--- config.mk ---
export PLATFORM = ihp-sg13g2
export DESIGN_NAME = mem_word_master
export DESIGN_NICKNAME = d
export VERILOG_FILES = /design/src/rtl/mem_word_master.sv
export SDC_FILE = /design/constraint.sdc
export NUM_CORES = 1
export LEC_CHECK = 0
export BUFFER_PORTS_ARGS = -buffer_cell sg13g2_buf_2
export CAP_MARGIN = 10
export CORE_AREA = 18 18 167 170
export CTS_CLUSTER_SIZE = 5
export DETAILED_ROUTE_END_ITERATION = 10
export DIE_AREA = 0 0 185 188
export PLACE_DENSITY = 0.78
export SLEW_MARGIN = 20
export SYNTH_ARGS = -nofsm -noshare
export SYNTH_HDL_FRONTEND = slang
export SYNTH_SLANG_ARGS = --single-unit
--- constraint.sdc ---
create_clock -name clk -period 3.8 [get_ports clk]
set_clock_uncertainty 0.2 [all_clocks]
set_input_delay 0.19 -clock clk [delete_from_list [all_inputs] [get_ports clk]]
set_output_delay 0.19 -clock clk [all_outputs]
set_load 0.02 [all_outputs]
--- src/rtl/mem_word_master.sv ---
// mem_word_master: turns one byte/halfword/word request into a sequence of
// single-byte accesses on a byte-wide RAM port, assembling read data
// little-endian. Optional busy-wait timeout is compiled in with MEM_TIMEOUT_EN.
module mem_word_master #(
    parameter int ADDRESS_WIDTH  = 32,
    parameter int BUS_WIDTH      = 8,
    parameter int TIMEOUT_CYCLES = 64
) (
    input  logic                     clk,
    input  logic                     reset,
    input  logic                     req,
    input  logic                     reqWrite,
    input  logic [1:0]               reqSize,
    input  logic [ADDRESS_WIDTH-1:0] reqAddr,
    input  logic [31:0]              reqData,
    output logic                     ready,
    output logic                     done,
    output logic [31:0]              rdata,
    output logic                     error,
    output logic [ADDRESS_WIDTH-1:0] ramAddr,
    output logic [BUS_WIDTH-1:0]     ramDataOut,
    output logic                     ramWriteEnable,
    input  logic [BUS_WIDTH-1:0]     ramDataIn,
    input  logic                     ramBusy
);

    typedef enum logic [1:0] {IDLE, ISSUE, WAIT, DONE} state_t;

    state_t                   state_q, state_d;
    logic [ADDRESS_WIDTH-1:0] addr_q, addr_d;
    logic [31:0]              wdata_q, wdata_d;
    logic [1:0]               size_q, size_d;
    logic                     write_q, write_d;
    logic [1:0]               idx_q, idx_d;
    logic [31:0]              rdata_q, rdata_d;
    logic [ADDRESS_WIDTH-1:0] ram_addr_q, ram_addr_d;
    logic [BUS_WIDTH-1:0]     ram_dout_q, ram_dout_d;
    logic                     ram_we_q, ram_we_d;
    logic [1:0]               last_idx;
    logic [4:0]               lane_lsb;

`ifdef MEM_TIMEOUT_EN
    localparam int CNT_W = $clog2(TIMEOUT_CYCLES) + 1;
    logic [CNT_W-1:0]         cnt_q, cnt_d;
    logic                     error_q, error_d;
`endif

    // Index of the final byte: 0 for byte, 1 for halfword, 3 for word (size 2 or 3).
    assign last_idx = (size_q == 2'd0) ? 2'd0 : (size_q == 2'd1) ? 2'd1 : 2'd3;
    assign lane_lsb = {idx_q, 3'b000};

    // Next-state and datapath updates; everything holds unless a state acts on it.
    always_comb begin
        state_d    = state_q;
        addr_d     = addr_q;
        wdata_d    = wdata_q;
        size_d     = size_q;
        write_d    = write_q;
        idx_d      = idx_q;
        rdata_d    = rdata_q;
        ram_addr_d = ram_addr_q;
        ram_dout_d = ram_dout_q;
        ram_we_d   = ram_we_q;
`ifdef MEM_TIMEOUT_EN
        cnt_d      = cnt_q;
        error_d    = error_q;
`endif
        case (state_q)
            IDLE: begin
                if (req) begin
                    addr_d  = reqAddr;
                    wdata_d = reqData;
                    size_d  = reqSize;
                    write_d = reqWrite;
                    idx_d   = 2'd0;
                    if (!reqWrite) rdata_d = 32'h0;
`ifdef MEM_TIMEOUT_EN
                    error_d = 1'b0;
`endif
                    state_d = ISSUE;
                end
            end
            ISSUE: begin
                // Address arithmetic wraps naturally at the top of the space.
                ram_addr_d = addr_q + ADDRESS_WIDTH'(idx_q);
                ram_dout_d = wdata_q[lane_lsb +: 8];
                ram_we_d   = write_q;
`ifdef MEM_TIMEOUT_EN
                cnt_d      = '0;
`endif
                state_d    = WAIT;
            end
            WAIT: begin
                if (ramBusy) begin
`ifdef MEM_TIMEOUT_EN
                    if (cnt_q == CNT_W'(TIMEOUT_CYCLES - 1)) begin
                        error_d = 1'b1;
                        rdata_d = 32'h0;
                        state_d = DONE;
                    end else begin
                        cnt_d = cnt_q + 1'b1;
                    end
`endif
                end else begin
                    if (!write_q) rdata_d[lane_lsb +: 8] = ramDataIn;
                    if (idx_q == last_idx) begin
                        state_d = DONE;
                    end else begin
                        idx_d   = idx_q + 2'd1;
                        state_d = ISSUE;
                    end
                end
            end
            DONE: begin
                ram_we_d = 1'b0;
                state_d  = IDLE;
            end
            default: state_d = IDLE;
        endcase
    end

    // State and datapath registers; reset aborts any transfer immediately.
    always_ff @(posedge clk or posedge reset) begin
        if (reset) begin
            state_q    <= IDLE;
            addr_q     <= '0;
            wdata_q    <= '0;
            size_q     <= '0;
            write_q    <= 1'b0;
            idx_q      <= '0;
            rdata_q    <= '0;
            ram_addr_q <= '0;
            ram_dout_q <= '0;
            ram_we_q   <= 1'b0;
        end else begin
            state_q    <= state_d;
            addr_q     <= addr_d;
            wdata_q    <= wdata_d;
            size_q     <= size_d;
            write_q    <= write_d;
            idx_q      <= idx_d;
            rdata_q    <= rdata_d;
            ram_addr_q <= ram_addr_d;
            ram_dout_q <= ram_dout_d;
            ram_we_q   <= ram_we_d;
        end
    end

`ifdef MEM_TIMEOUT_EN
    // Busy-wait counter and sticky timeout flag.
    always_ff @(posedge clk or posedge reset) begin
        if (reset) begin
            cnt_q   <= '0;
            error_q <= 1'b0;
        end else begin
            cnt_q   <= cnt_d;
            error_q <= error_d;
        end
    end
    assign error = error_q;
`else
    assign error = 1'b0;
`endif

    assign ready          = (state_q == IDLE);
    assign done           = (state_q == DONE);
    assign rdata          = rdata_q;
    assign ramAddr        = ram_addr_q;
    assign ramDataOut     = ram_dout_q;
    assign ramWriteEnable = ram_we_q;

endmodule
==> out/results.tsv, run 1 <==
metric	value	unit
first_global_vias	5292	
wl_per_cell	29.6	um
cpMostUsedCell	buf_1	
cp-end-kind	asynchronous set/reset pin	
whs_path_depth	2	
hold_viol	0	
ir_drop	8650	uV
wl_metal2	14.6	mm
synth-xor-area-share	0.0359	
synth_top_area_share	0.602	
rsz0062_at_grt	no	
synth_cell_types	30	
ys_ff_latch	144	
final_cells	851	
criticalPathCategory	in -> async	
violations	max-fanout violations	
wl_metal3	10.0	mm
reg2reg_depth	7	
wl_metal4	595	um
design.die.area	34800	um^2
pin_count	155	
syn-instance-count	541	
drt_first_pass_iters	4	
crit_chain	dlygate4sd3_1, buf_2, inv_1, buf_1, buf_1, buf_1, buf_1	
seq_area_frac_synth	0.602	
port_buffers	153	
grt_antenna_before_repair	0	
finalSetupTns	0	ns
crit_required	3.77	ns
grt_use_total	0.0969	
yosys.area_share.simple	0.114	
ys.flop_type	dfrbpq_1	
fin_crit	1.77	ns
cts_root_buf	buf_8	
dp.final_hpwl	17.7	mm
clk_latency	0.36	ns
cp_slowest_cell	dlygate4sd3_1	
syn_area_per_cell	21.7	um^2
synth_top_area_cell	dfrbpq_1	
finalSetupViolCount	0	
cts_sinks	144	
synth_common_cells	144 x dfrbpq_1, 76 x mux2_1, 74 x nand2_1	
drv_fanout	1	
max_stage_delay	0.36	ns
clk_pin_slew	0.03	ns
synth_compound_area_frac	0.0605	
arrival	1.75	ns
dp_cells	706	
drv_slew	0	
grt_pass1_wl	38.5	mm
gr-total-overflow	0	
max-cap-violations	0	
htreeDepth	5	
drtIter0Drc	270	
yosys_warnings	1	
start_util	0.536	
syn_area	11700	um^2
grt_max_degree	17	
status	complete, but fails checks	
synth_nets	620	
min_period_over_period	0.466	
rows	39	
wl	25.2	mm
vias	5095	
finalNetCount	916	
numCtsBuffers	49	
final_core_util	0.730	
gp_congestion	0.563	
place_area	13100	um^2
max_freq	0.564	GHz
drive_above_1_share	0.240	
clk_path_buf_depth	3	
diodes	0	
hold_class	reg -> reg	
final_area	16000	um^2
critPathLaunchType	primary input	
nWellTaps	0	
cp_max_fo	8	
core	21900	um^2
max_slew_margin	0.825	
leakagePower	530	nW
routed_via_density	5.99	
postRouteAntennaNets	0	
tightest_slew	0.438	ns
drc_errors	0	
cts_tree	built	
die_w	185	um
synthMuxAreaShare	0.144	
cellPowerDensity	420	nW/um^2
synth.most_common_cell	dfrbpq_1	
synth_comb_area_leader	multiplexers	
area_delta_synth_final	36.1	%
synthTopCellsByArea	dfrbpq_1 60%, mux2_1 12%, o21ai_1 5.5%	
fp.dieH	188	um
## cell usage in the layout, fill, tap and decap left out, types with 6 or more instances in the layout
cell type | netlist | routed
dfrbpq_1 | 144 | 144
o21ai_1 | 71 | 71
buf_2 | 9 | 153
and2_1 | 13 | 13
nand2_1 | 74 | 74
inv_1 | 15 | 31
xor2_1 | 22 | 22
nand4_1 | 16 | 16
dlygate4sd3_1 | 0 | 80
buf_16 | 1 | 16
mux4_1 | 8 | 8
nor2_1 | 6 | 6
nand3_1 | 18 | 18
mux2_1 | 76 | 76
buf_1 | 23 | 52
xnor2_1 | 7 | 7
buf_8 | 4 | 33
## critical path: cells and delay by family
kind / cells / cell delay (ns)
buffers and inverters: 7 / 1.56
## layout make-up
cell class | instances | area (um^2)
flip-flops and latches | 144 | 7050
fillers | 852 | 5910
multi-input cells | 341 | 4150
repair buffers | 285 | 3070
clock buffers | 49 | 1500
clock inverters | 16 | 87.1
inverters | 15 | 81.6
tie cells | 1 | 7.26
## worst paths after layout
kind                             start     endpoint  slack, ns
hold reg to reg            ramAddr[18]  ramAddr[18]       0.08
hold / removal             ramAddr[18]  ramAddr[18]       0.08
setup reg to reg             addr_q[4]  ramAddr[18]       2.07
min in group asynchronous        reset  wdata_q[24]       0.33
setup / recovery                 reset   addr_q[19]       2.03
max in group clk             addr_q[4]  ramAddr[18]       2.07
## routing by layer
metal	GRT usage	part of all wire
Metal4	0.00101	0.024
Metal2	0.264	0.58
Metal3	0.135	0.40
Metal5	0	0
## kinds of logic after synthesis
group	after synthesis
mux	84
buf+inv	55
other cells	1
simple gates	151
compound gates	77
flops	144
xor+xnor	29
## sequential cells by signal (all words and copies together) (netlist names)
| register | cells |
|---|---|
| wdata_q | 32 |
| ramWriteEnable | 1 |
| write_q | 1 |
| ramAddr | 32 |
| ramDataOut | 8 |
| addr_q | 32 |
| rdata | 32 |
| idx_q | 2 |
| size_q | 2 |
| state_q | 2 |
## what timing repair did
action | CTS | global route
setup endpoints to repair | 0 | 0
resized for setup | 0 | 0
hold buffers | 80 | 0
endpoints found under the hold margin | 105 | 0
setup buffers | 0 | 0
## where the power goes
part,switching [mW],total (mW),internal [mW]
clock,0.536,1.79,1.26
combinational,0.782,1.61,0.825
sequential,0.314,3.30,2.99
## metrics by stage
stage | power, mW | setup WS (ns) | hold WS, ns
2_1_floorplan | 4.36 | 0.746 | 0.0888
3_3_place_gp | 4.78 | 2.14 | 0.0723
3_5_place_dp | 4.84 | 2.06 | 0.0767
4_1_cts | 6.72 | 2.05 | 0.0839
5_1_grt | 7.00 | 1.91 | 0.0933
6_report | 6.70 | 2.03 | 0.0820
(Power assumes the default switching activity.)
==> run 2, diff against run 1 <==
--- a/config.mk
+++ b/config.mk
@@ -7,11 +7,11 @@
 export LEC_CHECK = 0
 export BUFFER_PORTS_ARGS = -buffer_cell sg13g2_buf_2
 export CAP_MARGIN = 10
-export CORE_AREA = 18 18 167 170
+export CORE_AREA = 18 18 174 177
 export CTS_CLUSTER_SIZE = 5
 export DETAILED_ROUTE_END_ITERATION = 10
-export DIE_AREA = 0 0 185 188
-export PLACE_DENSITY = 0.78
+export DIE_AREA = 0 0 192 195
+export PLACE_DENSITY = 0.75
 export SLEW_MARGIN = 20
 export SYNTH_ARGS = -nofsm -noshare
 export SYNTH_HDL_FRONTEND = slang
==> constraint.sdc (replaced) <==
create_clock -name clk -period 1.6 [get_ports clk]
set_clock_uncertainty 0.2 [all_clocks]
set_input_delay 0.08 -clock clk [delete_from_list [all_inputs] [get_ports clk]]
set_output_delay 0.08 -clock clk [all_outputs]
set_load 0.02 [all_outputs]
==> out/results.tsv, run 2 (synthesized netlist as in run 1, its figures left out) <==
metric	value	unit	change
cp_max_fo	6		was 8
postRouteAntennaNets	0		unchanged
final_cells	882		was 851
hold_viol	0		unchanged
drtIter0Drc	279		was 270
status	complete, but fails checks		unchanged
critPathLaunchType	flip-flop		was primary input
gp_congestion	0.544		was 0.563
cp_num_cells	7		unchanged
port_buffers	153		unchanged
diodes	0		unchanged
grt_pass1_wl	39.8	mm	was 38.5 mm
whs_path_depth	3		was 2
fp.dieH	195	um	was 188 um
leakagePower	651	nW	was 530 nW
drv_slew	0		unchanged
cts_root_buf	buf_8		unchanged
gr-total-overflow	0		unchanged
start_util	0.486		was 0.536
wl_per_cell	29.3	um	was 29.6 um
drc_errors	0		unchanged
layout_commonest_cell	buf_2		unchanged
max_stage_delay	0.24	ns	was 0.36 ns
finalNetCount	947		was 916
crit_chain	and4_1, and4_2, nand4_1, buf_2, buf_1, xnor2_1, o21ai_1		was dlygate4sd3_1, buf_2, inv_1, buf_1, buf_1, buf_1, buf_1
arrival	1.55	ns	was 1.75 ns
area_delta_synth_final	38.8	%	was 36.1%
wl	25.8	mm	was 25.2 mm
finalSetupViolCount	0		unchanged
nWellTaps	0		unchanged
core	24100	um^2	was 21900 um^2
min_period_over_period	0.943		
rows	41		was 39
fin_crit	1.51	ns	
max-cap-violations	0		unchanged
grt_use_total	0.0923		was 0.0969
die_w	192	um	was 185 um
routed_via_density	5.98		was 5.99
dp_cells	732		was 706
dp.final_hpwl	17.9	mm	was 17.7 mm
clk_pin_slew	0.03	ns	about the same
pin_count	155		unchanged
first_global_vias	5529		was 5292
cellPowerDensity	987	nW/um^2	was 420 nW/um^2
ir_drop	11900	uV	was 8650 uV
cts_tree	built		unchanged
drt_first_pass_iters	4		unchanged
wl_metal2	14.5	mm	was 14.6 mm
hold_class	in -> reg		was reg -> reg
vias	5270		was 5095
wl_metal4	606	um	was 595 um
drv_fanout	1		unchanged
crit_required	1.64	ns	was 3.77 ns
cpLargestDelayFamily	simple AND/OR/NAND/NOR gates		was buffers and inverters
cp-end-kind	flip-flop		was asynchronous set/reset pin
cts_sinks	144		unchanged
drive_above_1_share	0.260		was 0.240
whs	0.0711	ns	was 0.0820 ns
grt_max_degree	17		unchanged
reg2reg_depth	7		unchanged
clk_path_buf_depth	3		unchanged
max_slew_margin	0.849		was 0.825
violations	max-fanout violations		unchanged
cp_slowest_cell	and4_2		was dlygate4sd3_1
numCtsBuffers	49		unchanged
grt_antenna_before_repair	0		unchanged
clk_latency	0.37	ns	was 0.36 ns
critPathBufInv	2		was 7
wl_metal3	10.7	mm	was 10.0 mm
criticalPathCategory	reg -> reg		was in -> async
design.die.area	37400	um^2	was 34800 um^2
layout_common_cells	163 x buf_2, 138 x dfrbpq_1, 80 x dlygate4sd3_1		was 153 x buf_2, 144 x dfrbpq_1, 80 x dlygate4sd3_1
max_freq	0.663	GHz	
tightest_slew	0.380	ns	was 0.438 ns
htreeDepth	5		unchanged
==> run 2: cell count changes in the layout (fill, tap and decap cells not counted), moves of 3 or more <==
cell	delta
dfrbpq_1	-6
buf_1	+16
dfrbpq_2	+6
buf_2	+10
buf_4	+3
==> run 2: final timing paths <==
check,start,to,slack (ns)
hold / removal,reqAddr[13],addr_q[13],0.07
setup reg to reg,addr_q[18],ramAddr[28],0.09
max in group asynchronous,reset,wdata_q[1],0.53
hold reg to reg,ramAddr[12],ramAddr[12],0.08
setup / recovery,addr_q[18],ramAddr[28],0.09
min in group asynchronous,reset,ramAddr[20],0.25
==> run 2: what timing repair did <==
| item | 4_1_cts | 5_1_grt |
|---|---|---|
| setup buffers | 0 | 5 |
| gates resized for setup | 0 | 11 |
| hold endpoints to repair | 140 | 0 |
| hold buffers | 80 | 0 |
| endpoints found under the setup margin | 0 | 11 |
==> run 2: area by class of cell <==
cell class | count | area [um^2]
clock buffers | 49 | 1500
flip-flops and latches | 144 | 7070
repair buffers | 316 | 3370
inverters | 15 | 87.1
tie cells | 1 | 7.26
clock inverters | 16 | 87.1
fillers | 1035 | 7830
multi-input cells | 341 | 4150
==> run 2: metrics by stage <==
step | instance area (um^2) | setup TNS, ns | utilization | setup WS, ns | total power [mW]
floorplan | 11700 | 0 | - | 0.175 | 10.3
global placement | 13300 | 0 | 0.553 | 0.0825 | 11.4
detailed placement | 13300 | 0 | 0.553 | 0.0277 | 11.6
CTS | 16200 | 0 | 0.673 | 0.0191 | 16.0
global route | 16300 | -0.0101 | 0.675 | -0.00961 | 16.7
finish | 16300 | 0 | 0.675 | 0.0915 | 16.0
==> run 2: metal layers <==
layer | share of wire | global-route usage | vias to the layer above
Metal5 | 0 | 0 | -
Metal3 | 0.41 | 0.136 | 107
Metal1 | - | - | 2672
Metal2 | 0.56 | 0.243 | 2491
Metal4 | 0.023 | 0 | 0
==> run 2: power breakdown <==
part	switching [mW]	internal (mW)	total (mW)
combinational	1.93	2.04	3.96
sequential	0.710	7.11	7.82
clock	1.28	2.99	4.27
==> run 2: worst register-to-register path, stage delays in order, from the launching register on <==
cell and delay (ns):
dfrbpq_1 0.21, and4_1 0.19, and4_2 0.24, nand4_1 0.13
buf_2 0.14, buf_1 0.09, xnor2_1 0.10, o21ai_1 0.08
==> run 3, diff against run 2 <==
--- a/config.mk
+++ b/config.mk
@@ -7,10 +7,10 @@
 export LEC_CHECK = 0
 export BUFFER_PORTS_ARGS = -buffer_cell sg13g2_buf_2
 export CAP_MARGIN = 10
-export CORE_AREA = 18 18 174 177
+export CORE_AREA = 20 20 176 179
 export CTS_CLUSTER_SIZE = 5
 export DETAILED_ROUTE_END_ITERATION = 10
-export DIE_AREA = 0 0 192 195
+export DIE_AREA = 0 0 196 199
 export PLACE_DENSITY = 0.75
 export SLEW_MARGIN = 20
 export SYNTH_ARGS = -nofsm -noshare
==> out/results.tsv, run 3 (synthesized netlist as in run 1, its figures left out) <==
metric	value	unit	change
p_sw	3.94	mW	was 3.92 mW
diodes	0		unchanged
cts_sinks	144		unchanged
drv_fanout	1		unchanged
leakagePower	641	nW	was 651 nW
port_buffers	153		unchanged
cts_root_buf	buf_8		unchanged
cellPowerDensity	988	nW/um^2	was 987 nW/um^2
dp_cells	736		was 732
dp.final_hpwl	18.4	mm	was 17.9 mm
wl	26.1	mm	was 25.8 mm
switching_share	0.244		about the same
layout_common_cells	164 x buf_2, 142 x dfrbpq_1, 86 x dlygate4sd3_1		was 163 x buf_2, 138 x dfrbpq_1, 80 x dlygate4sd3_1
postRouteAntennaNets	0		unchanged
arrival	1.57	ns	was 1.55 ns
max_freq	0.657	GHz	was 0.663 GHz
rows	41		unchanged
cp_max_fo	7		was 6
place_area	13400	um^2	was 13300 um^2
routed_via_density	5.91		was 5.98
nFillCells	1048		was 1035
p_total	16.2	mW	was 16.0 mW
design.die.area	39000	um^2	was 37400 um^2
min_period_over_period	0.951		was 0.943
drv_slew	0		unchanged
hold_class	in -> reg		unchanged
gr-total-overflow	0		unchanged
p_comb_frac	0.254		was 0.247
rsz0062_at_grt	no		
status	complete, but fails checks		unchanged
cts_tree	built		unchanged
finalNetCount	954		was 947
critPathLaunchType	flip-flop		unchanged
drc_errors	0		unchanged
final_area	16400	um^2	was 16300 um^2
drtIter0Drc	195		was 279
nWellTaps	0		unchanged
final_core_util	0.679		was 0.675
grt_antenna_before_repair	0		unchanged
start_util	0.486		unchanged
finalSetupViolCount	0		unchanged
layout_commonest_cell	buf_2		unchanged
numCtsBuffers	49		unchanged
first_global_vias	5569		was 5529
clk_latency	0.37	ns	about the same
drt_first_pass_iters	4		unchanged
vias	5252		was 5270
htreeDepth	5		unchanged
wl_per_cell	29.3	um	about the same
grt_max_degree	17		unchanged
final_cells	889		was 882
finalSetupTns	0	ns	unchanged
crit_required	1.65	ns	was 1.64 ns
criticalPathCategory	reg -> reg		unchanged
grt_pass1_wl	39.9	mm	was 39.8 mm
clk_pin_slew	0.02	ns	was 0.03 ns
drive_above_1_share	0.255		was 0.260
core	24100	um^2	unchanged
whs	0.0707	ns	was 0.0711 ns
max-cap-violations	0		unchanged
grt_use_total	0.0897		was 0.0923
hold_viol	0		unchanged
preCtsSetupSlack	0.0155	ns	was 0.0277 ns
layout_setup_ws	0.0787	ns	was 0.0915 ns
tightest_slew	0.313	ns	was 0.380 ns
gp_congestion	0.573		was 0.544
max_slew_margin	0.875		was 0.849
clkPwrFrac	0.264		was 0.266
ir_drop	9410	uV	was 11900 uV
area_delta_synth_final	39.7	%	was 38.8%
clk_path_buf_depth	3		unchanged
cp-end-kind	flip-flop		unchanged
fin_crit	1.52	ns	was 1.51 ns
violations	max-fanout violations		unchanged
internal-power	12.2	mW	was 12.1 mW
fp.dieH	199	um	was 195 um
pwr-share-seq	0.483		was 0.487
die_w	196	um	was 192 um
pin_count	155		unchanged
-- run 3: cell types whose count changed in the layout (fill, tap and decap cells not counted) --
cell | before | now
dfrbpq_2 | 6 | 2
buf_1 | 68 | 67
dfrbpq_1 | 138 | 142
buf_4 | 3 | 4
buf_2 | 163 | 164
dlygate4sd3_1 | 80 | 86
-- run 3: worst paths after layout --
| kind | from | to | slack (ns) | cells after the start |
|---|---|---|---|---|
| max | addr_q[12] | ramAddr[31] | 0.08 | 6 |
| min | reqAddr[15] | addr_q[15] | 0.07 | 3 |
| max reg2reg | addr_q[12] | ramAddr[31] | 0.08 | 6 |
| min reg2reg | ramAddr[15] | ramAddr[15] | 0.08 | 2 |
| max in group asynchronous | reset | addr_q[6] | 0.51 | 5 |
| min in group asynchronous | reset | rdata[23] | 0.14 | 3 |
-- run 3: power groups by stage --
stage | Clock (mW) | Combinational (mW) | Sequential [mW]
6_report | 4.27 | 4.10 | 7.81
5_1_grt | 4.47 | 4.43 | 7.94
4_1_cts | 4.30 | 4.08 | 7.80
3_5_place_dp | 0 | 3.82 | 7.83
3_3_place_gp | 0 | 3.71 | 7.77
2_1_floorplan | 0 | 2.32 | 7.99
-- run 3: cell type report --
cell class                 instances  area (um^2)  share of cell area
clock inverter                    16         87.1             0.00532
inverter                          15         87.1             0.00532
tie                                1         7.26            0.000443
clock buffer                      49         1500              0.0919
multi-input combinational        341         4150               0.253
timing repair buffer             323         3480               0.213
sequential                       144         7060               0.431
-- run 3: routing by layer --
| metal | GRT usage | vias up | routed length, um |
|---|---|---|---|
| Metal1 | - | 2689 | - |
| Metal2 | 0.240 | 2453 | 14600 |
| Metal3 | 0.132 | 106 | 10900 |
| Metal4 | 0 | 4 | 568 |
| Metal5 | 0 | - | 7 |
-- run 3: what timing repair did --
action,in CTS,in global routing
endpoints found under the hold margin,124,0
resized for setup,0,7
hold buffers,86,0
setup endpoints to repair,0,15
setup buffers,0,2
-- run 3: critical path: stages, from the launching register on --
cell and delay [ns]:
dfrbpq_1 0.22, and3_2 0.18, and4_2 0.24, nand4_1 0.16, buf_2 0.14, or4_1 0.21
nand4_1 0.05
